==> config.mk <==
export PLATFORM = asap7
export DESIGN_NAME = seq_matrix_scan_flat
export DESIGN_NICKNAME = d
export VERILOG_FILES = /design/src/rtl/seq_matrix_scan_if.sv /design/src/rtl/seq_matrix_scan.sv /design/src/flat_wrapper.sv
export SDC_FILE = /design/constraint.sdc
export NUM_CORES = 1
export LEC_CHECK = 0
export BUFFER_PORTS_ARGS = -buffer_cell BUFx2_ASAP7_75t_R
export CORE_MARGIN = 1
export CORE_UTILIZATION = 45
export CORNER = BC
export DETAILED_ROUTE_END_ITERATION = 16
export PLACE_DENSITY = 0.68
export SYNTH_ARGS = -nofsm -noshare
export SYNTH_HDL_FRONTEND = slang
export SYNTH_SLANG_ARGS = --single-unit
==> constraint.sdc <==
# times in ps, capacitances in fF
create_clock -name clk -period 210 [get_ports clk]
set_input_delay 21 -clock clk [delete_from_list [all_inputs] [get_ports clk]]
set_output_delay 21 -clock clk [all_outputs]
set_load 3 [all_outputs]
==> src/rtl/seq_matrix_scan_if.sv <==
// Purpose : signal bundle between the sequence generator / controller side and
//           the 8x8 LED matrix scan stage.
// Ports   : val/load/bright/blank toward the scanner; row_n/col/frame_start back.
//           master = controller side, slave = seq_matrix_scan.
interface seq_matrix_scan_if;
  logic [3:0] val;          // sequence value from the generator
  logic       load;         // one-cycle capture strobe (generator CE)
  logic [2:0] bright;       // 0 = 1/8 duty .. 7 = 8/8 duty
  logic       blank;        // forces rows off and columns to 0
  logic [7:0] row_n;        // one-hot active-low row select
  logic [7:0] col;          // column pixels, bit 7 = leftmost
  logic       frame_start;  // pulse on first output cycle of row 0

  modport master (
    output val, load, bright, blank,
    input  row_n, col, frame_start
  );

  modport slave (
    input  val, load, bright, blank,
    output row_n, col, frame_start
  );
endinterface

==> src/rtl/seq_matrix_scan.sv <==
// Purpose : renders the latest 4-bit sequence value as a hex glyph on an 8x8 matrix, row-scanned with per-row PWM.
// Latency : outputs registered, one cycle after the counter state they describe; loads appear at the next frame.
// Backpressure: none; free-running scan, load is a strobe that is always accepted (last load in a frame wins).
// Ports   : clk, rst (async, active-high); io_mx slave modport carrying val/load/bright/blank in,
//           row_n/col/frame_start out.
module seq_matrix_scan #(
  parameter int unsigned SLOT_LEN = 125
) (
  input  logic               clk,
  input  logic               rst,
  seq_matrix_scan_if.slave   io_mx
);

  localparam int unsigned CW = (SLOT_LEN < 2) ? 1 : $clog2(SLOT_LEN);

  logic [CW-1:0] r_slot_cnt;
  logic [2:0]    r_slot;
  logic [2:0]    r_row;
  logic [3:0]    r_shown;
  logic [3:0]    r_pending;
  logic          r_pend_valid;
  logic [2:0]    r_bright_q;
  logic [7:0]    r_row_n;
  logic [7:0]    r_col;
  logic          r_frame_start;

  logic          w_slot_end;
  logic          w_row_end;
  logic          w_frame_end;
  logic          w_row_start;
  logic          w_active;
  logic [63:0]   w_glyph;
  logic [7:0]    w_font_row;

  // Glyph k as 8 bytes, pixel row 0 in the most significant byte.
  // Pixels live in bits 5..1; rows 0 and 7 are always blank.
  function automatic logic [63:0] font_glyph(input logic [3:0] k);
    logic [63:0] g;
    g = '0;
    case (k)
      4'h0: g = 64'h00_1C_22_22_22_22_1C_00;
      4'h1: g = 64'h00_08_18_08_08_08_1C_00;
      4'h2: g = 64'h00_1C_22_04_08_10_3E_00;
      4'h3: g = 64'h00_3C_02_1C_02_02_3C_00;
      4'h4: g = 64'h00_04_0C_14_3E_04_04_00;
      4'h5: g = 64'h00_3E_20_3C_02_02_3C_00;
      4'h6: g = 64'h00_1C_20_3C_22_22_1C_00;
      4'h7: g = 64'h00_3E_02_04_08_10_10_00;
      4'h8: g = 64'h00_1C_22_1C_22_22_1C_00;
      4'h9: g = 64'h00_1C_22_22_1E_02_1C_00;
      4'hA: g = 64'h00_1C_22_22_3E_22_22_00;
      4'hB: g = 64'h00_3C_22_3C_22_22_3C_00;
      4'hC: g = 64'h00_1C_22_20_20_22_1C_00;
      4'hD: g = 64'h00_3C_22_22_22_22_3C_00;
      4'hE: g = 64'h00_3E_20_3C_20_20_3E_00;
      4'hF: g = 64'h00_3E_20_3C_20_20_20_00;
      default: g = '0;
    endcase
    return g;
  endfunction

  assign w_slot_end  = (r_slot_cnt == CW'(SLOT_LEN - 1));
  assign w_row_end   = w_slot_end && (r_slot == 3'd7);
  assign w_frame_end = w_row_end && (r_row == 3'd7);
  assign w_row_start = (r_slot_cnt == '0) && (r_slot == 3'd0);

  assign w_glyph    = font_glyph(r_shown);
  // ~r_row == 7 - r_row: byte index counted from the LSB end
  assign w_font_row = w_glyph[{~r_row, 3'b000} +: 8];

  // Slot 0 is always lit, so using the previous row's bright_q on the
  // row-start cycle itself is harmless.
  assign w_active = (r_slot <= r_bright_q) && !io_mx.blank;

  // Cascaded scan counters; slot and row wrap naturally at 3 bits.
  always_ff @(posedge clk or posedge rst) begin
    if (rst) begin
      r_slot_cnt <= '0;
      r_slot     <= 3'd0;
      r_row      <= 3'd0;
    end else if (w_slot_end) begin
      r_slot_cnt <= '0;
      r_slot     <= r_slot + 3'd1;
      if (w_row_end) begin
        r_row <= r_row + 3'd1;
      end
    end else begin
      r_slot_cnt <= r_slot_cnt + CW'(1);
    end
  end

  // Value capture with frame-boundary update so a glyph never tears.
  always_ff @(posedge clk or posedge rst) begin
    if (rst) begin
      r_shown      <= 4'd0;
      r_pending    <= 4'd0;
      r_pend_valid <= 1'b0;
    end else if (w_frame_end) begin
      if (io_mx.load) begin
        r_shown <= io_mx.val;
      end else if (r_pend_valid) begin
        r_shown <= r_pending;
      end
      r_pend_valid <= 1'b0;
    end else if (io_mx.load) begin
      r_pending    <= io_mx.val;
      r_pend_valid <= 1'b1;
    end
  end

  always_ff @(posedge clk or posedge rst) begin
    if (rst) begin
      r_bright_q <= 3'd0;
    end else if (w_row_start) begin
      r_bright_q <= io_mx.bright;
    end
  end

  // col shares the register stage with row_n, so an inactive row never
  // carries stale column data (no ghosting without a dead cycle).
  always_ff @(posedge clk or posedge rst) begin
    if (rst) begin
      r_row_n       <= 8'hFF;
      r_col         <= 8'h00;
      r_frame_start <= 1'b0;
    end else begin
      r_row_n       <= w_active ? ~(8'h01 << r_row) : 8'hFF;
      r_col         <= w_active ? w_font_row : 8'h00;
      r_frame_start <= w_row_start && (r_row == 3'd0);
    end
  end

  assign io_mx.row_n       = r_row_n;
  assign io_mx.col         = r_col;
  assign io_mx.frame_start = r_frame_start;

endmodule
==> src/flat_wrapper.sv <==
// flat-port wrapper written by rule: the top's interface ports become plain ports
module seq_matrix_scan_flat 
#(
  parameter int unsigned SLOT_LEN = 125
)
  (clk, rst, io_mx_val, io_mx_load, io_mx_bright, io_mx_blank, io_mx_row_n, io_mx_col, io_mx_frame_start);
  seq_matrix_scan_if io_mx_i ();
  input  logic clk;
  input  logic rst;
  input wire logic [$bits(io_mx_i.val)-1:0] io_mx_val;
  input wire logic [$bits(io_mx_i.load)-1:0] io_mx_load;
  input wire logic [$bits(io_mx_i.bright)-1:0] io_mx_bright;
  input wire logic [$bits(io_mx_i.blank)-1:0] io_mx_blank;
  output wire logic [$bits(io_mx_i.row_n)-1:0] io_mx_row_n;
  output wire logic [$bits(io_mx_i.col)-1:0] io_mx_col;
  output wire logic [$bits(io_mx_i.frame_start)-1:0] io_mx_frame_start;
  assign io_mx_i.val = io_mx_val;
  assign io_mx_i.load = io_mx_load;
  assign io_mx_i.bright = io_mx_bright;
  assign io_mx_i.blank = io_mx_blank;
  assign io_mx_row_n = io_mx_i.row_n;
  assign io_mx_col = io_mx_i.col;
  assign io_mx_frame_start = io_mx_i.frame_start;
  seq_matrix_scan #(.SLOT_LEN(SLOT_LEN)) u_core (.clk(clk), .rst(rst), .io_mx(io_mx_i));
endmodule
==> After elaboration in Yosys (flattened, before gate mapping) <==
Memories as Yosys holds them, arrays and structs flattened.
Cells that the tools add are included.
{ "totals": {"in_bits": 11, "memories": 1, "out_inout_bits": 17, "elab_cells": 44, "regBits": 42, "rom_bits": 480} }
{ "memory_table": {"columns": ["name", "words", "word_bits", "read_ports", "rd_ports_with_merged_regs", "write_ports", "line_no", "rtl"], "rows": [
  ["(name not given)", 16, 30, 1, 0, 0, "seq_matrix_scan.sv:40", "case (k)"]
]} }
{ "classes": {"addsub": 3, "n_lt_le_gt_ge": 1, "eq_ne": 3, "n_mux": 7, "bitwise_logic": 3, "n_reduce_logical": 14, "shift": 2} }
{ "ops": {"columns": ["operator", "n"], "rows": [
  ["$shiftx A64 B7 Y8", 1],
  ["$mux W8", 2],
  ["$mux W4", 2],
  ["$not A8 Y8", 1],
  ["$shl A1 B3 Y8 const A", 1],
  ["$add A7 B1 Y7 const B", 1],
  ["$eq A7 B7 Y1 const B", 1],
  ["$logic_not A7 Y1", 1],
  ["$mux W7", 1],
  ["$add A3 B1 Y3 const B", 2],
  ["$eq A3 B3 Y1 const B", 2],
  ["$logic_not A3 Y1", 2],
  ["$reduce_and A2 Y1", 3],
  ["$logic_and A1 B1 Y1", 5],
  ["$reduce_bool A2 Y1", 2],
  ["$le A3 B3 Y1", 1],
  ["$not A3 Y3", 1],
  ["$mux W1", 2],
  ["$logic_not A1 Y1", 1],
  ["$not A1 Y1", 1]
]} }

==> Depth between registers and ports, before layout <==
Gate-level depths: netlist (run 1).
{ "depth": {"depth_word": 5, "mapped_depth": 8, "depth_no_buf": 6} }

==> Least setup slack after synthesis (run 1) <==
No wires, ideal clock.
{ "synth_path": {"path_type": "register to register", "start": "reg u_core.r_slot_cnt[2]", "end": "reg u_core.r_pending[0]", "required_time_ps": 195.4, "arrival_ps": 207.8, "stages_incl_launch_ff": 7, "setup_slack_ps": -12.5, "synth_period_minus_slack_ps": 222.5, "setup_time_ps": 14.6, "n_path_buf": 1, "path_cell_list": "DFFASRHQNx1 OR5x1 OR5x2 NOR2x2 OR2x2 BUFx6f OA21x2"} }
{ "synth_between": {"elab_chain_len": 5} }
{ "synth_rtl": {"columns": ["element", "line_no", "rtl"], "rows": [
  ["from (decl)", "seq_matrix_scan.sv:16", "logic [CW-1:0] r_slot_cnt;"],
  ["from (signal assigned)", "seq_matrix_scan.sv:88", "r_slot_cnt <= r_slot_cnt + CW'(1);"],
  ["$eq A7 B7 Y1", "seq_matrix_scan.sv:62", "assign w_slot_end = (r_slot_cnt == CW'(SLOT_LEN - 1));"],
  ["$logic_and A1 B1 Y1", "seq_matrix_scan.sv:63", "assign w_row_end = w_slot_end && (r_slot == 3'd7);"],
  ["$logic_and A1 B1 Y1", "seq_matrix_scan.sv:64", "assign w_frame_end = w_row_end && (r_row == 3'd7);"],
  ["$not A1 Y1 (no line)", null, null],
  ["$reduce_and A2 Y1 (no line)", null, null],
  ["to (signal assigned)", "seq_matrix_scan.sv:106", "r_pending <= io_mx.val;"],
  ["to (decl)", "seq_matrix_scan.sv:20", "logic [3:0] r_pending;"]
]} }
No other way between the ends.
A chain may end at the register's enable or synchronous reset.

==> Worst setup path in the final report (run 1) <==
{ "layout_path": {"start": "reg u_core.r_slot_cnt[6]", "end": "reg u_core.r_pending[3]"} }
The elaborated chain is that of the path after synthesis.

==> reports/metrics.json, run 1 <==
{
  "setup_path": {
    "worst-path-max-fanout": 8,
    "worst-r2r-setup-slack_ps": 6,
    "cp-start-kind": "flop",
    "regToRegEndpoint": "u_core.r_pending[3]",
    "worst-path-buf-inv": 0,
    "cp_cell_sequence": "OR5x1 -> OR5x2 -> NOR2x2 -> OR2x2 -> OA21x2",
    "regToRegStartpoint": "u_core.r_slot_cnt[6]",
    "worst-endpoint-required_ps": 237,
    "critical_path.max_stage_delay_ps": 53,
    "data_arrival_time_of_the_critical_path_ps": 231,
    "cp-end-kind": "flop",
    "reg2reg_depth": 5,
    "setup.worst_path.class": "flop to flop",
    "worst_path_max_delay_cell": "DFFASRHQNx1_ASAP7_75t_R",
    "critPathTopFamily": "simple AND/OR/NAND/NOR gates"
  },
  "pwr": {
    "swShare": 0.293,
    "share_clk_of_total_power": 0.406,
    "power.total_uw": 414,
    "intPower_uw": 293,
    "comb_power_share": 0.092,
    "seq_power_share": 0.501,
    "irDropWorstVdd_v": 0.00251,
    "p_per_area_mw_per_mm2": 9320,
    "net-switching-power_uw": 121,
    "p_leak_uw": 0.0269
  },
  "place": {
    "numPortBuffers": 24,
    "dp_worst_setup_slack_ps": 11.0,
    "placedCellCount": 415,
    "dp_hpwl_um": 528,
    "gpl.final_weighted_congestion": 0.553
  },
  "timing": {
    "rsz0062_at_grt": "no",
    "min_clock_period_post_route_ps": 204,
    "max_freq_ghz": 4.90,
    "setup_violations": 0,
    "relSlewSlack": 0.677,
    "tns_ps": 0,
    "hold_violations": 0,
    "slew_viol_final": 0,
    "final_min_period_over_clock_period": 0.972,
    "worst_slack_ps": 5.90,
    "clock-skew-final_ps": 3.73,
    "worst-slew-pin-transition_ps": 103
  },
  "die": {
    "dieWidth_um": 11.1,
    "initial_core_utilization": 0.460,
    "core_area_sq_um": 80.4,
    "top_level_ports": 28,
    "placementRows": 33,
    "floorplan.die.height_um": 11.1,
    "die_area_sq_um": 122
  },
  "clock_tree": {
    "cts_setup_buffers": 0,
    "clock-root-buffer": "BUFx2_ASAP7_75t_R",
    "tritoncts_clock_tree": "built",
    "clock_pin_transition_on_the_worst_setup_and_hold_timing_paths_ps": 27,
    "cts-root-to-sink-buffers": 2,
    "cts_inserted_buffers": 5,
    "cts_htree_levels": 2,
    "worst_skew_pair.late_latency_ps": 39,
    "cts_sinks": 39
  },
  "final_layout": {
    "number_of_standard_cells_in_the_layout_taps_in_and_fillers_out": 431,
    "antenna_cells": 0,
    "post_route_cells_drive_above_1_share": 0.340,
    "areaGrowthSynthToFinish_pct": 20.2,
    "nets": 375
  },
  "grt": {
    "maximum_number_of_pins_on_one_net_before_global_route_repair": 27,
    "vias_in_the_first_global_route": 2540,
    "globalRoute.totalOverflow": 0,
    "grt_first_pass_wirelength_um": 1170,
    "gr-usage-all-layers": 0.0716
  },
  "synth": {
    "async_flop_share": 1.00,
    "yosysTopAreaCell": "DFFASRHQNx1_ASAP7_75t_R",
    "synthesis.area_sq_um": 37.0,
    "post_synth_main_area_contributors": "DFFASRHQNx1_ASAP7_75t_R, NAND2x1_ASAP7_75t_R, OA21x2_ASAP7_75t_R",
    "synth_cells": 278,
    "synth.yosys.seq_area_share": 0.400,
    "yosys_most_used_dff": "DFFASRHQNx1_ASAP7_75t_R",
    "synthesized_area_divided_by_synthesized_cell_count_sq_um": 0.133,
    "netlist_top_cells_count": "DFFASRHQNx1_ASAP7_75t_R, INVx1_ASAP7_75t_R, NAND2x1_ASAP7_75t_R",
    "synth.lib_cells_used.distinct": 32,
    "synth_largest_type_area_fraction": 0.400,
    "synth_most_common_cell": "DFFASRHQNx1_ASAP7_75t_R",
    "synth.yosys.warnings": 1,
    "synth_seq_cells": 39
  },
  "drt": {
    "dr_total_vias": 2782,
    "number_of_search_and_repair_iterations_in_the_first_detailed_routing_pass": 4,
    "initial_drc_count": 51,
    "drc_errors": 0,
    "routed-wl-m4_um": 74,
    "avgRoutedWirePerCell_um": 1.64,
    "vias_per_cell": 6.45,
    "wirelength_um": 705,
    "m3WireLength_um": 357,
    "ant_nets": 0,
    "topRoutingLayerUsed": "M5",
    "route.layer.m2.wl_um": 263
  },
  "status": {
    "outcome": "complete, no violations"
  },
  "flow_run": {
    "maxCapViolCount": 0
  },
  "worst_hold_path": {
    "hp-class": "input pin to asynchronous set/reset pin"
  }
}
-- logic make-up after synthesis --
kind of cell / after synthesis / synth area share
AOI/OAI and AO/OA: 80 / 0.241
xor gates and xnor gates: 8 / 0.0347
buffers and inverters: 58 / 0.0966
DFF: 39 / 0.400
other: 2 / 0.00237
and+or+nand+nor: 91 / 0.225
-- through the flow --
| step | hold WS (ps) | instance area [sq um] | util |
|---|---|---|---|
| final | 0.570 | 44.4 | 0.553 |
| after global routing | 0.0643 | 44.4 | 0.553 |
| after CTS | 0.0719 | 44.4 | 0.553 |
| after detailed placement | 36.3 | 43.1 | 0.536 |
| after global placement | 35.9 | 43.1 | 0.536 |
| after floorplan | 23.8 | 38.7 | - |
-- area by class of cell --
class | count | area (sq um)
Multi-Input combinational cell | 179 | 18.5
Timing Repair Buffer | 62 | 5.07
Clock buffer | 7 | 0.671
Clock inverter | 1 | 0.0875
Tie cell | 42 | 1.84
Fill cell | 429 | 35.9
Sequential cell | 39 | 14.8
Inverter | 35 | 1.53
Tap cell | 66 | 1.92
-- worst reg2reg max path, delay by kind of cell (launching register included) --
family,cells,stage delay (ps)
simple gates,4,119
flops,1,53
compound gates,1,20
-- power groups by stage --
stage / sequential [uW] / combinational [uW] / clock (uW)
after floorplan: 214 / 28.3 / 0
after global placement: 214 / 34.6 / 0
after detailed placement: 214 / 34.9 / 0
after CTS: 208 / 38.1 / 171
after global routing: 208 / 40.8 / 179
final: 208 / 38.3 / 168
-- repair_timing --
item                                   CTS  global route
endpoints found under the hold margin    8             0
resized for setup                        0             0
setup endpoints to repair                0             0
hold buffers                             8             0
-- routing by layer --
metal | up-vias | track usage
M7 | - | 0
M4 | 14 | 0.0263
M3 | 174 | 0.144
M2 | 1502 | 0.167
M1 | 1092 | -
M6 | 0 | 0
M5 | 0 | 0.0119
-- worst max path at each step --
stage | slack (ps) | from | cells past startpoint | to
global placement | 13 | u_core.r_slot_cnt[6] | 5 | u_core.r_pending[1]
detailed placement | 11 | u_core.r_slot_cnt[6] | 5 | u_core.r_pending[1]
global route | 2 | u_core.r_slot_cnt[6] | 5 | u_core.r_pending[3]
floorplan | -7 | u_core.r_slot_cnt[2] | 6 | u_core.r_pending[0]
finish | 6 | u_core.r_slot_cnt[6] | 5 | u_core.r_pending[3]
CTS | 6 | u_core.r_slot_cnt[6] | 5 | u_core.r_pending[3]
-- state kept, by name, indices dropped and copies added (netlist names) --
signal                    cells
u_core.io_mx.frame_start      1
u_core.r_slot_cnt             7
u_core.r_pending              4
u_core.r_shown                4
u_core.r_pend_valid           1
u_core.r_bright_q             3
u_core.io_mx.col              5
u_core.r_slot                 3
u_core.io_mx.row_n            8
u_core.r_row                  3
-- cell usage in the layout (no fill, tap or decap) --
cell type,instances
XOR2x2_ASAP7_75t_R,2
INVx1_ASAP7_75t_R,35
AO32x1_ASAP7_75t_R,10
AND4x1_ASAP7_75t_R,7
AO21x2_ASAP7_75t_R,4
OA221x2_ASAP7_75t_R,1
BUFx3_ASAP7_75t_R,28
OR3x1_ASAP7_75t_R,11
NOR2x2_ASAP7_75t_R,1
AO21x1_ASAP7_75t_R,20
NAND2x1_ASAP7_75t_R,28
BUFx12_ASAP7_75t_R,1
OA21x2_ASAP7_75t_R,20
NOR2x1_ASAP7_75t_R,10
OR5x2_ASAP7_75t_R,1
BUFx2_ASAP7_75t_R,38
AO221x1_ASAP7_75t_R,6
BUFx6f_ASAP7_75t_R,2
DFFASRHQNx1_ASAP7_75t_R,39
OA222x2_ASAP7_75t_R,1
AND5x1_ASAP7_75t_R,3
AND2x2_ASAP7_75t_R,10
OAI21x1_ASAP7_75t_R,2
AOI21x1_ASAP7_75t_R,3
INVx4_ASAP7_75t_R,1
AND3x1_ASAP7_75t_R,14
OA211x2_ASAP7_75t_R,5
AO22x1_ASAP7_75t_R,7
AOI211x1_ASAP7_75t_R,1
XNOR2x2_ASAP7_75t_R,6
OR2x2_ASAP7_75t_R,3
TIELOx1_ASAP7_75t_R,3
TIEHIx1_ASAP7_75t_R,39
OR5x1_ASAP7_75t_R,2
OR4x1_ASAP7_75t_R,1
Note: power is estimated with default switching activity, not from simulation.
==> inputs of run 2 (changes only) <==
- MAX_ROUTING_LAYER: unset -> M5
- clock period: 210 -> 180 ps (I/O delays scaled with it)
==> run 2 against run 1 <==
  * Power rose by 18%
  * Die area did not move
  * First-iteration DRC count rose by 9.8%
  * Clock skew rose by 0.78 ps
  * Wire length rose by 0.14%
  * Maximum frequency rose by 8.7%
  * The run now ends with negative setup slack unresolved
  * Cell area rose by 9.8%
  * Worst hold slack improved by 1.2 ps
  * Highest routed layer unchanged
==> reports/metrics.json, run 2 (synthesis gave the netlist of run 1 again) <==
{
  "clock_tree": {
    "cts_htree_levels": {"value": 2, "change": "unchanged"},
    "cts-root-to-sink-buffers": {"value": 2, "change": "unchanged"},
    "clock_pin_transition_on_the_worst_setup_and_hold_timing_paths": {"value": 28, "unit": "ps", "change": "was 27 ps"},
    "cts_inserted_buffers": {"value": 5, "change": "unchanged"},
    "worst_skew_pair.late_latency": {"value": 40, "unit": "ps", "change": "was 39 ps"},
    "cts_sinks": {"value": 39, "change": "unchanged"},
    "tritoncts_clock_tree": {"value": "built", "change": "unchanged"},
    "clock-root-buffer": {"value": "BUFx2_ASAP7_75t_R", "change": "unchanged"}
  },
  "worst_hold_path": {
    "hp-class": {"value": "input pin to flop", "change": "was input pin to asynchronous set/reset pin"},
    "min_delay_path_depth": 3
  },
  "place": {
    "placedCellCount": {"value": 437, "change": "was 415"},
    "gpl.final_weighted_congestion": {"value": 0.610, "change": "was 0.553"},
    "dp_hpwl": {"value": 527, "unit": "um", "change": "was 528 um"},
    "numPortBuffers": {"value": 24, "change": "unchanged"}
  },
  "drt": {
    "routed-wl-m4": {"value": 63, "unit": "um", "change": "was 74 um"},
    "route.layer.m2.wl": {"value": 273, "unit": "um", "change": "was 263 um"},
    "number_of_search_and_repair_iterations_in_the_first_detailed_routing_pass": {"value": 4, "change": "unchanged"},
    "m3WireLength": {"value": 361, "unit": "um", "change": "was 357 um"},
    "drc_errors": {"value": 0, "change": "unchanged"},
    "initial_drc_count": {"value": 56, "change": "was 51"},
    "wirelength": {"value": 706, "unit": "um", "change": "was 705 um"},
    "dr_total_vias": {"value": 2878, "change": "was 2782"},
    "avgRoutedWirePerCell": {"value": 1.51, "unit": "um", "change": "was 1.64 um"},
    "vias_per_cell": {"value": 6.16, "change": "was 6.45"},
    "ant_nets": {"value": 0, "change": "unchanged"}
  },
  "grt": {
    "vias_in_the_first_global_route": {"value": 2680, "change": "was 2540"},
    "globalRoute.totalOverflow": {"value": 0, "change": "unchanged"},
    "grt_first_pass_wirelength": {"value": 1200, "unit": "um", "change": "was 1170 um"},
    "gr-usage-all-layers": {"value": 0.0955, "change": "was 0.0716"},
    "maximum_number_of_pins_on_one_net_before_global_route_repair": {"value": 40, "change": "was 27"}
  },
  "pwr": {
    "share_clk_of_total_power": {"value": 0.403, "change": "was 0.406"},
    "irDropWorstVdd": {"value": 0.00308, "unit": "V", "change": "was 0.00251 V"},
    "seq_power_share": {"value": 0.497, "change": "was 0.501"},
    "p_leak": {"value": 0.0331, "unit": "uW", "change": "was 0.0269 uW"},
    "power.total": {"value": 488, "unit": "uW", "change": "was 414 uW"},
    "swShare": {"value": 0.293, "change": "about the same"},
    "intPower": {"value": 345, "unit": "uW", "change": "was 293 uW"},
    "p_per_area": {"value": 10000, "unit": "mW/mm^2", "change": "was 9320 mW/mm^2"},
    "net-switching-power": {"value": 143, "unit": "uW", "change": "was 121 uW"},
    "comb_power_share": {"value": 0.100, "change": "was 0.092"}
  },
  "die": {
    "floorplan.die.height": {"value": 11.1, "unit": "um", "change": "unchanged"},
    "dieWidth": {"value": 11.1, "unit": "um", "change": "unchanged"},
    "die_area": {"value": 122, "unit": "sq um", "change": "unchanged"},
    "placementRows": {"value": 33, "change": "unchanged"},
    "core_area": {"value": 80.4, "unit": "sq um", "change": "unchanged"},
    "top_level_ports": {"value": 28, "change": "unchanged"},
    "initial_core_utilization": {"value": 0.460, "change": "unchanged"}
  },
  "final_layout": {
    "nets": {"value": 411, "change": "was 375"},
    "final_cell_mix": {"value": "BUFx3_ASAP7_75t_R, BUFx2_ASAP7_75t_R, DFFASRHQNx1_ASAP7_75t_R, TIEHIx1_ASAP7_75t_R, INVx1_ASAP7_75t_R", "change": "was DFFASRHQNx1_ASAP7_75t_R, TIEHIx1_ASAP7_75t_R, BUFx2_ASAP7_75t_R"},
    "post_route_cells_drive_above_1_share": {"value": 0.431, "change": "was 0.340"},
    "layout_commonest_cell": "BUFx3_ASAP7_75t_R",
    "flip_flop_count_of_the_largest_register_after_layout": {"value": 8, "change": "unchanged"},
    "areaGrowthSynthToFinish": {"value": 32.0, "unit": "%", "change": "was 20.2%"},
    "antenna_cells": {"value": 0, "change": "unchanged"},
    "number_of_standard_cells_in_the_layout_taps_in_and_fillers_out": {"value": 467, "change": "was 431"},
    "fillerInstances": {"value": 413, "change": "was 429"}
  },
  "setup_path": {
    "worst_path_max_delay_cell": {"value": "DFFASRHQNx1_ASAP7_75t_R", "change": "unchanged"},
    "cp-end-kind": {"value": "flop", "change": "unchanged"},
    "worst-path-max-fanout": {"value": 4, "change": "was 8"},
    "reg2reg_depth": {"value": 6, "change": "was 5"},
    "cp-start-kind": {"value": "flop", "change": "unchanged"},
    "worst-path-stages": {"value": 6, "change": "was 5"},
    "cp_cell_sequence": {"value": "OR5x1 -> OR5x2 -> NOR2x2 -> OA21x2 -> NOR2x1 -> AO21x2", "change": "was OR5x1 -> OR5x2 -> NOR2x2 -> OR2x2 -> OA21x2"},
    "critical_path.max_stage_delay": {"value": 46, "unit": "ps", "change": "was 53 ps"},
    "setup.worst_path.class": {"value": "flop to flop", "change": "unchanged"},
    "worst-path-buf-inv": {"value": 0, "change": "unchanged"},
    "data_arrival_time_of_the_critical_path": {"value": 225, "unit": "ps", "change": "was 231 ps"},
    "critPathTopFamily": {"value": "simple AND/OR/NAND/NOR gates", "change": "unchanged"},
    "worst-endpoint-required": {"value": 217, "unit": "ps", "change": "was 237 ps"}
  },
  "timing": {
    "relSlewSlack": {"value": 0.815, "change": "was 0.677"},
    "clock-skew-final": {"value": 4.50, "unit": "ps", "change": "was 3.73 ps"},
    "rsz0062_at_grt": {"value": "yes", "change": "was no"},
    "slew_viol_final": {"value": 0, "change": "unchanged"},
    "setup_violations": {"value": 12, "change": "was 0"},
    "min_clock_period_post_route": {"value": 188, "unit": "ps", "change": "was 204 ps"},
    "max_freq": {"value": 5.33, "unit": "GHz", "change": "was 4.90 GHz"},
    "worst-slew-pin-transition": {"value": 59.3, "unit": "ps", "change": "was 103 ps"},
    "final_min_period_over_clock_period": {"value": 1.04, "change": "was 0.972"},
    "worst_slack": {"value": -7.73, "unit": "ps", "change": "was 5.90 ps"},
    "hold_violations": {"value": 0, "change": "unchanged"}
  },
  "status": {
    "failed_checks": "negative setup slack",
    "outcome": {"value": "complete, but fails checks", "change": "was complete, no violations"}
  },
  "flow_run": {
    "maxCapViolCount": {"value": 0, "change": "unchanged"}
  }
}
-- run 2: cell count changes in the layout (fill, tap and decap cells not counted), sizes merged --
cell | previous run | this run
BUF | 69 | 105
-- run 2: routing by layer --
layer | part of all wire | global-route usage
M3 | 0.51 | 0.153
M7 | 0 | -
M2 | 0.39 | 0.169
M4 | 0.089 | 0.0210
M6 | 0 | -
M5 | 0.011 | 0.0123
-- run 2: layout make-up --
type / instances / area (sq um) / share of cell area
clock buffers: 7 / 0.671 / 0.0138
clock inverters: 1 / 0.0875 / 0.00179
inverters: 35 / 1.68 / 0.0344
multi-input cells: 179 / 19.0 / 0.389
flip-flops and latches: 39 / 14.8 / 0.303
well taps: 66 / 1.92 / 0.0395
tie cells: 42 / 1.84 / 0.0377
repair buffers: 98 / 8.82 / 0.181
-- run 2: path summary, 6_finish.rpt --
kind | start | endpoint | slack [ps]
worst min register to register | u_core.r_pend_valid | u_core.r_pend_valid | 42
worst max register to register | u_core.r_slot_cnt[5] | u_core.r_shown[0] | -8
worst min-delay path | io_mx_val[3] | u_core.r_pending[3] | 2
max in group asynchronous | rst | u_core.io_mx.row_n[2] | 142
min in group asynchronous | rst | u_core.io_mx.frame_start | 6
worst max-delay path | u_core.r_slot_cnt[5] | u_core.r_shown[0] | -8
-- run 2: timing repair --
item / CTS / global route
setup buffers: 7 / 4
pin swaps: 5 / 10
endpoints found under the hold margin: 40 / 0
gates resized for setup: 12 / 16
endpoints found under the setup margin: 15 / 21
hold buffers: 11 / 0
-- run 2: power groups by stage --
stage | combinational [uW] | clock (uW) | sequential (uW)
after floorplan | 33.0 | 0 | 250
after global placement | 41.3 | 0 | 250
after detailed placement | 42.0 | 0 | 250
after CTS | 47.9 | 198 | 242
after global routing | 52.3 | 207 | 243
final | 48.8 | 196 | 243
-- run 2: per-stage QoR --
stage / setup TNS (ps) / setup WS [ps] / area (sq um) / hold slack (ps) / utilization
6_report: -49.5 / -7.73 / 48.8 / 1.79 / 0.607
5_1_grt: -116 / -12.3 / 48.8 / 0.575 / 0.607
4_1_cts: -56.1 / -7.74 / 47.9 / 1.27 / 0.596
3_5_place_dp: -63.7 / -8.81 / 45.2 / 33.3 / 0.563
3_3_place_gp: -45.7 / -6.49 / 45.2 / 32.9 / 0.563
2_1_floorplan: -296 / -37.4 / 38.8 / 20.8 / -
-- run 2: tightest hold or removal path: stages --
cell and delay, ps:
BUFx2_ASAP7_75t_R 10, BUFx2_ASAP7_75t_R 13, OA21x2_ASAP7_75t_R 16
==> inputs of run 3 (changes only) <==
- SKIP_CTS_REPAIR_TIMING: unset -> 1
- TNS_END_PERCENT: unset -> 1
==> run 3 against run 2 <==
  * The run still ends with negative setup slack unresolved
  * Worst setup slack worse by 1.2 ps
  * Clock skew is 0.77 ps lower
  * Sequential cell count stayed put
  * First-iteration DRC count is 16% higher
  * Power is 0.56% higher
  * Maximum frequency is 0.66% lower
  * Largest cell class unchanged
  * Highest routed layer unchanged
==> reports/metrics.json, run 3 (synthesis gave the netlist of run 1 again) <==
{
  "setup_path": {
    "setup.worst_path.class": {"value": "flop to flop", "change": "unchanged"},
    "regToRegStartpoint": {"value": "u_core.r_shown[3]", "change": "was u_core.r_slot_cnt[5]"},
    "worst-r2r-setup-slack": {"value": -9, "unit": "ps", "change": "was -8 ps"},
    "regToRegEndpoint": {"value": "u_core.io_mx.col[4]", "change": "was u_core.r_shown[0]"},
    "cp-endpoint": {"value": "u_core.io_mx.col[4]", "change": "was u_core.r_shown[0]"},
    "worst-endpoint-required": {"value": 209, "unit": "ps", "change": "was 217 ps"},
    "cp-start-kind": {"value": "flop", "change": "unchanged"},
    "worst-path-max-fanout": {"value": 4, "change": "unchanged"},
    "reg2reg_depth": {"value": 7, "change": "was 6"},
    "crit_start": {"value": "u_core.r_shown[3]", "change": "was u_core.r_slot_cnt[5]"},
    "data_arrival_time_of_the_critical_path": {"value": 218, "unit": "ps", "change": "was 225 ps"},
    "cp-end-kind": {"value": "flop", "change": "unchanged"}
  },
  "die": {
    "floorplan.die.height": {"value": 11.1, "unit": "um", "change": "unchanged"},
    "initial_core_utilization": {"value": 0.460, "change": "unchanged"},
    "core_area": {"value": 80.4, "unit": "sq um", "change": "unchanged"},
    "top_level_ports": {"value": 28, "change": "unchanged"},
    "die_area": {"value": 122, "unit": "sq um", "change": "unchanged"},
    "dieWidth": {"value": 11.1, "unit": "um", "change": "unchanged"},
    "placementRows": {"value": 33, "change": "unchanged"}
  },
  "grt": {
    "gr-usage-all-layers": {"value": 0.0948, "change": "was 0.0955"},
    "globalRoute.totalOverflow": {"value": 0, "change": "unchanged"},
    "grt_first_pass_wirelength": {"value": 1190, "unit": "um", "change": "was 1200 um"},
    "maximum_number_of_pins_on_one_net_before_global_route_repair": {"value": 40, "change": "unchanged"},
    "vias_in_the_first_global_route": {"value": 2651, "change": "was 2680"}
  },
  "drt": {
    "number_of_search_and_repair_iterations_in_the_first_detailed_routing_pass": {"value": 4, "change": "unchanged"},
    "route.layer.m2.wl": {"value": 271, "unit": "um", "change": "was 273 um"},
    "vias_per_cell": {"value": 6.34, "change": "was 6.16"},
    "routed-wl-m4": {"value": 72, "unit": "um", "change": "was 63 um"},
    "initial_drc_count": {"value": 65, "change": "was 56"},
    "m3WireLength": {"value": 360, "unit": "um", "change": "was 361 um"},
    "drc_errors": {"value": 0, "change": "unchanged"},
    "avgRoutedWirePerCell": {"value": 1.55, "unit": "um", "change": "was 1.51 um"},
    "ant_nets": {"value": 0, "change": "unchanged"},
    "dr_total_vias": {"value": 2904, "change": "was 2878"},
    "wirelength": {"value": 712, "unit": "um", "change": "was 706 um"}
  },
  "timing": {
    "rsz0062_at_grt": {"value": "yes", "change": "unchanged"},
    "relSlewSlack": {"value": 0.822, "change": "was 0.815"},
    "slew_viol_final": {"value": 0, "change": "unchanged"},
    "final_min_period_over_clock_period": {"value": 1.05, "change": "was 1.04"},
    "worst-slew-pin-transition": {"value": 56.9, "unit": "ps", "change": "was 59.3 ps"},
    "worst_slack": {"value": -8.98, "unit": "ps", "change": "was -7.73 ps"},
    "hold_violations": {"value": 0, "change": "unchanged"},
    "max_freq": {"value": 5.29, "unit": "GHz", "change": "was 5.33 GHz"},
    "clock-skew-final": {"value": 3.73, "unit": "ps", "change": "was 4.50 ps"},
    "min_clock_period_post_route": {"value": 189, "unit": "ps", "change": "was 188 ps"},
    "setup_violations": {"value": 13, "change": "was 12"}
  },
  "pwr": {
    "p_leak": {"value": 0.0306, "unit": "uW", "change": "was 0.0331 uW"},
    "p_per_area": {"value": 10400, "unit": "mW/mm^2", "change": "was 10000 mW/mm^2"},
    "irDropWorstVdd": {"value": 0.00296, "unit": "V", "change": "was 0.00308 V"}
  },
  "clock_tree": {
    "worst_skew_pair.late_latency": {"value": 40, "unit": "ps", "change": "about the same"},
    "cts_inserted_buffers": {"value": 5, "change": "unchanged"},
    "tritoncts_clock_tree": {"value": "built", "change": "unchanged"},
    "cts_htree_levels": {"value": 2, "change": "unchanged"},
    "clock_pin_transition_on_the_worst_setup_and_hold_timing_paths": {"value": 28, "unit": "ps", "change": "about the same"},
    "clock-root-buffer": {"value": "BUFx2_ASAP7_75t_R", "change": "unchanged"},
    "cts_sinks": {"value": 39, "change": "unchanged"},
    "cts-root-to-sink-buffers": {"value": 2, "change": "unchanged"}
  },
  "status": {
    "failed_checks": {"value": "negative setup slack", "change": "unchanged"},
    "outcome": {"value": "complete, but fails checks", "change": "unchanged"}
  },
  "worst_hold_path": {
    "hp-class": {"value": "input pin to flop", "change": "unchanged"}
  },
  "place": {
    "gpl.final_weighted_congestion": {"value": 0.643, "change": "was 0.610"},
    "postPlaceCellArea": {"value": 45.0, "unit": "sq um", "change": "was 45.2 sq um"},
    "numPortBuffers": {"value": 24, "change": "unchanged"},
    "dp_hpwl": {"value": 541, "unit": "um", "change": "was 527 um"}
  },
  "final_layout": {
    "antenna_cells": {"value": 0, "change": "unchanged"},
    "areaGrowthSynthToFinish": {"value": 27.4, "unit": "%", "change": "was 32.0%"},
    "finish.utilization": {"value": 0.586, "change": "was 0.607"},
    "post_route_cells_drive_above_1_share": {"value": 0.398, "change": "was 0.431"},
    "flip_flop_count_of_the_largest_register_after_layout": {"value": 8, "change": "unchanged"},
    "layout_commonest_cell": {"value": "BUFx3_ASAP7_75t_R", "change": "unchanged"},
    "final_cell_area": {"value": 47.1, "unit": "sq um", "change": "was 48.8 sq um"},
    "final_cell_mix": {"value": "BUFx3_ASAP7_75t_R, BUFx2_ASAP7_75t_R, DFFASRHQNx1_ASAP7_75t_R, TIEHIx1_ASAP7_75t_R, INVx1_ASAP7_75t_R", "change": "unchanged"},
    "nets": {"value": 402, "change": "was 411"}
  },
  "flow_run": {
    "maxCapViolCount": {"value": 0, "change": "unchanged"}
  }
}
## run 3: report_power, final
group / internal, uW / switching [uW] / leakage (uW)
logic: 21.0 / 28.3 / 0.0255
clock network: 85.9 / 113 / 0.000554
registers: 238 / 3.99 / 0.00453
total: 345 / 145 / 0.0306
## run 3: area by class of cell
class | count | area (sq um)
fill | 459 | 33.3
multi-input combinational | 179 | 18.7
sequential | 39 | 14.8
timing repair buffer | 89 | 7.52
tap | 66 | 1.92
tie | 42 | 1.84
inverter | 35 | 1.59
clock buffer | 7 | 0.671
clock inverter | 1 | 0.0875
## run 3: worst min path at each step
stage / end / start / depth (start not counted) / slack, ps
finish: u_core.r_pending[0] / io_mx_val[0] / 3 / 3
global route: u_core.r_pending[1] / io_mx_val[1] / 3 / 0.4
CTS: u_core.r_bright_q[2] / io_mx_bright[2] / 2 / -12
detailed placement: u_core.r_bright_q[2] / io_mx_bright[2] / 2 / 33
global placement: u_core.r_bright_q[2] / io_mx_bright[2] / 2 / 33
floorplan: u_core.r_pend_valid / io_mx_load / 2 / 21
## run 3: critical path: stages (launching register included)
cell	delay, ps
DFFASRHQNx1_ASAP7_75t_R	52
BUFx3_ASAP7_75t_R	19
AND2x2_ASAP7_75t_R	16
AND3x1_ASAP7_75t_R	17
AO221x1_ASAP7_75t_R	14
AO32x1_ASAP7_75t_R	18
AO221x1_ASAP7_75t_R	22
AND3x1_ASAP7_75t_R	18
## run 3: through the flow
step	worst slack (ps)	cells	setup TNS, ps	total power (uW)	hold slack [ps]
after global routing	-13.5	458	-139	506	0.361
after global placement	-6.89	435	-50.2	291	32.9
final	-8.98	458	-72.9	490	2.67
after CTS	-10.5	443	-107	484	-12.0
after floorplan	-37.4	318	-319	283	20.8
after detailed placement	-8.72	435	-63.8	292	33.4
## run 3: per-layer routing
| metal | track usage | vias up | share of wire |
|---|---|---|---|
| M1 | - | 1146 | - |
| M2 | 0.174 | 1565 | 0.38 |
| M3 | 0.146 | 175 | 0.51 |
| M4 | 0.0217 | 18 | 0.10 |
| M5 | 0.0119 | 0 | 0.013 |
| M6 | - | 0 | 0 |
| M7 | - | - | 0 |
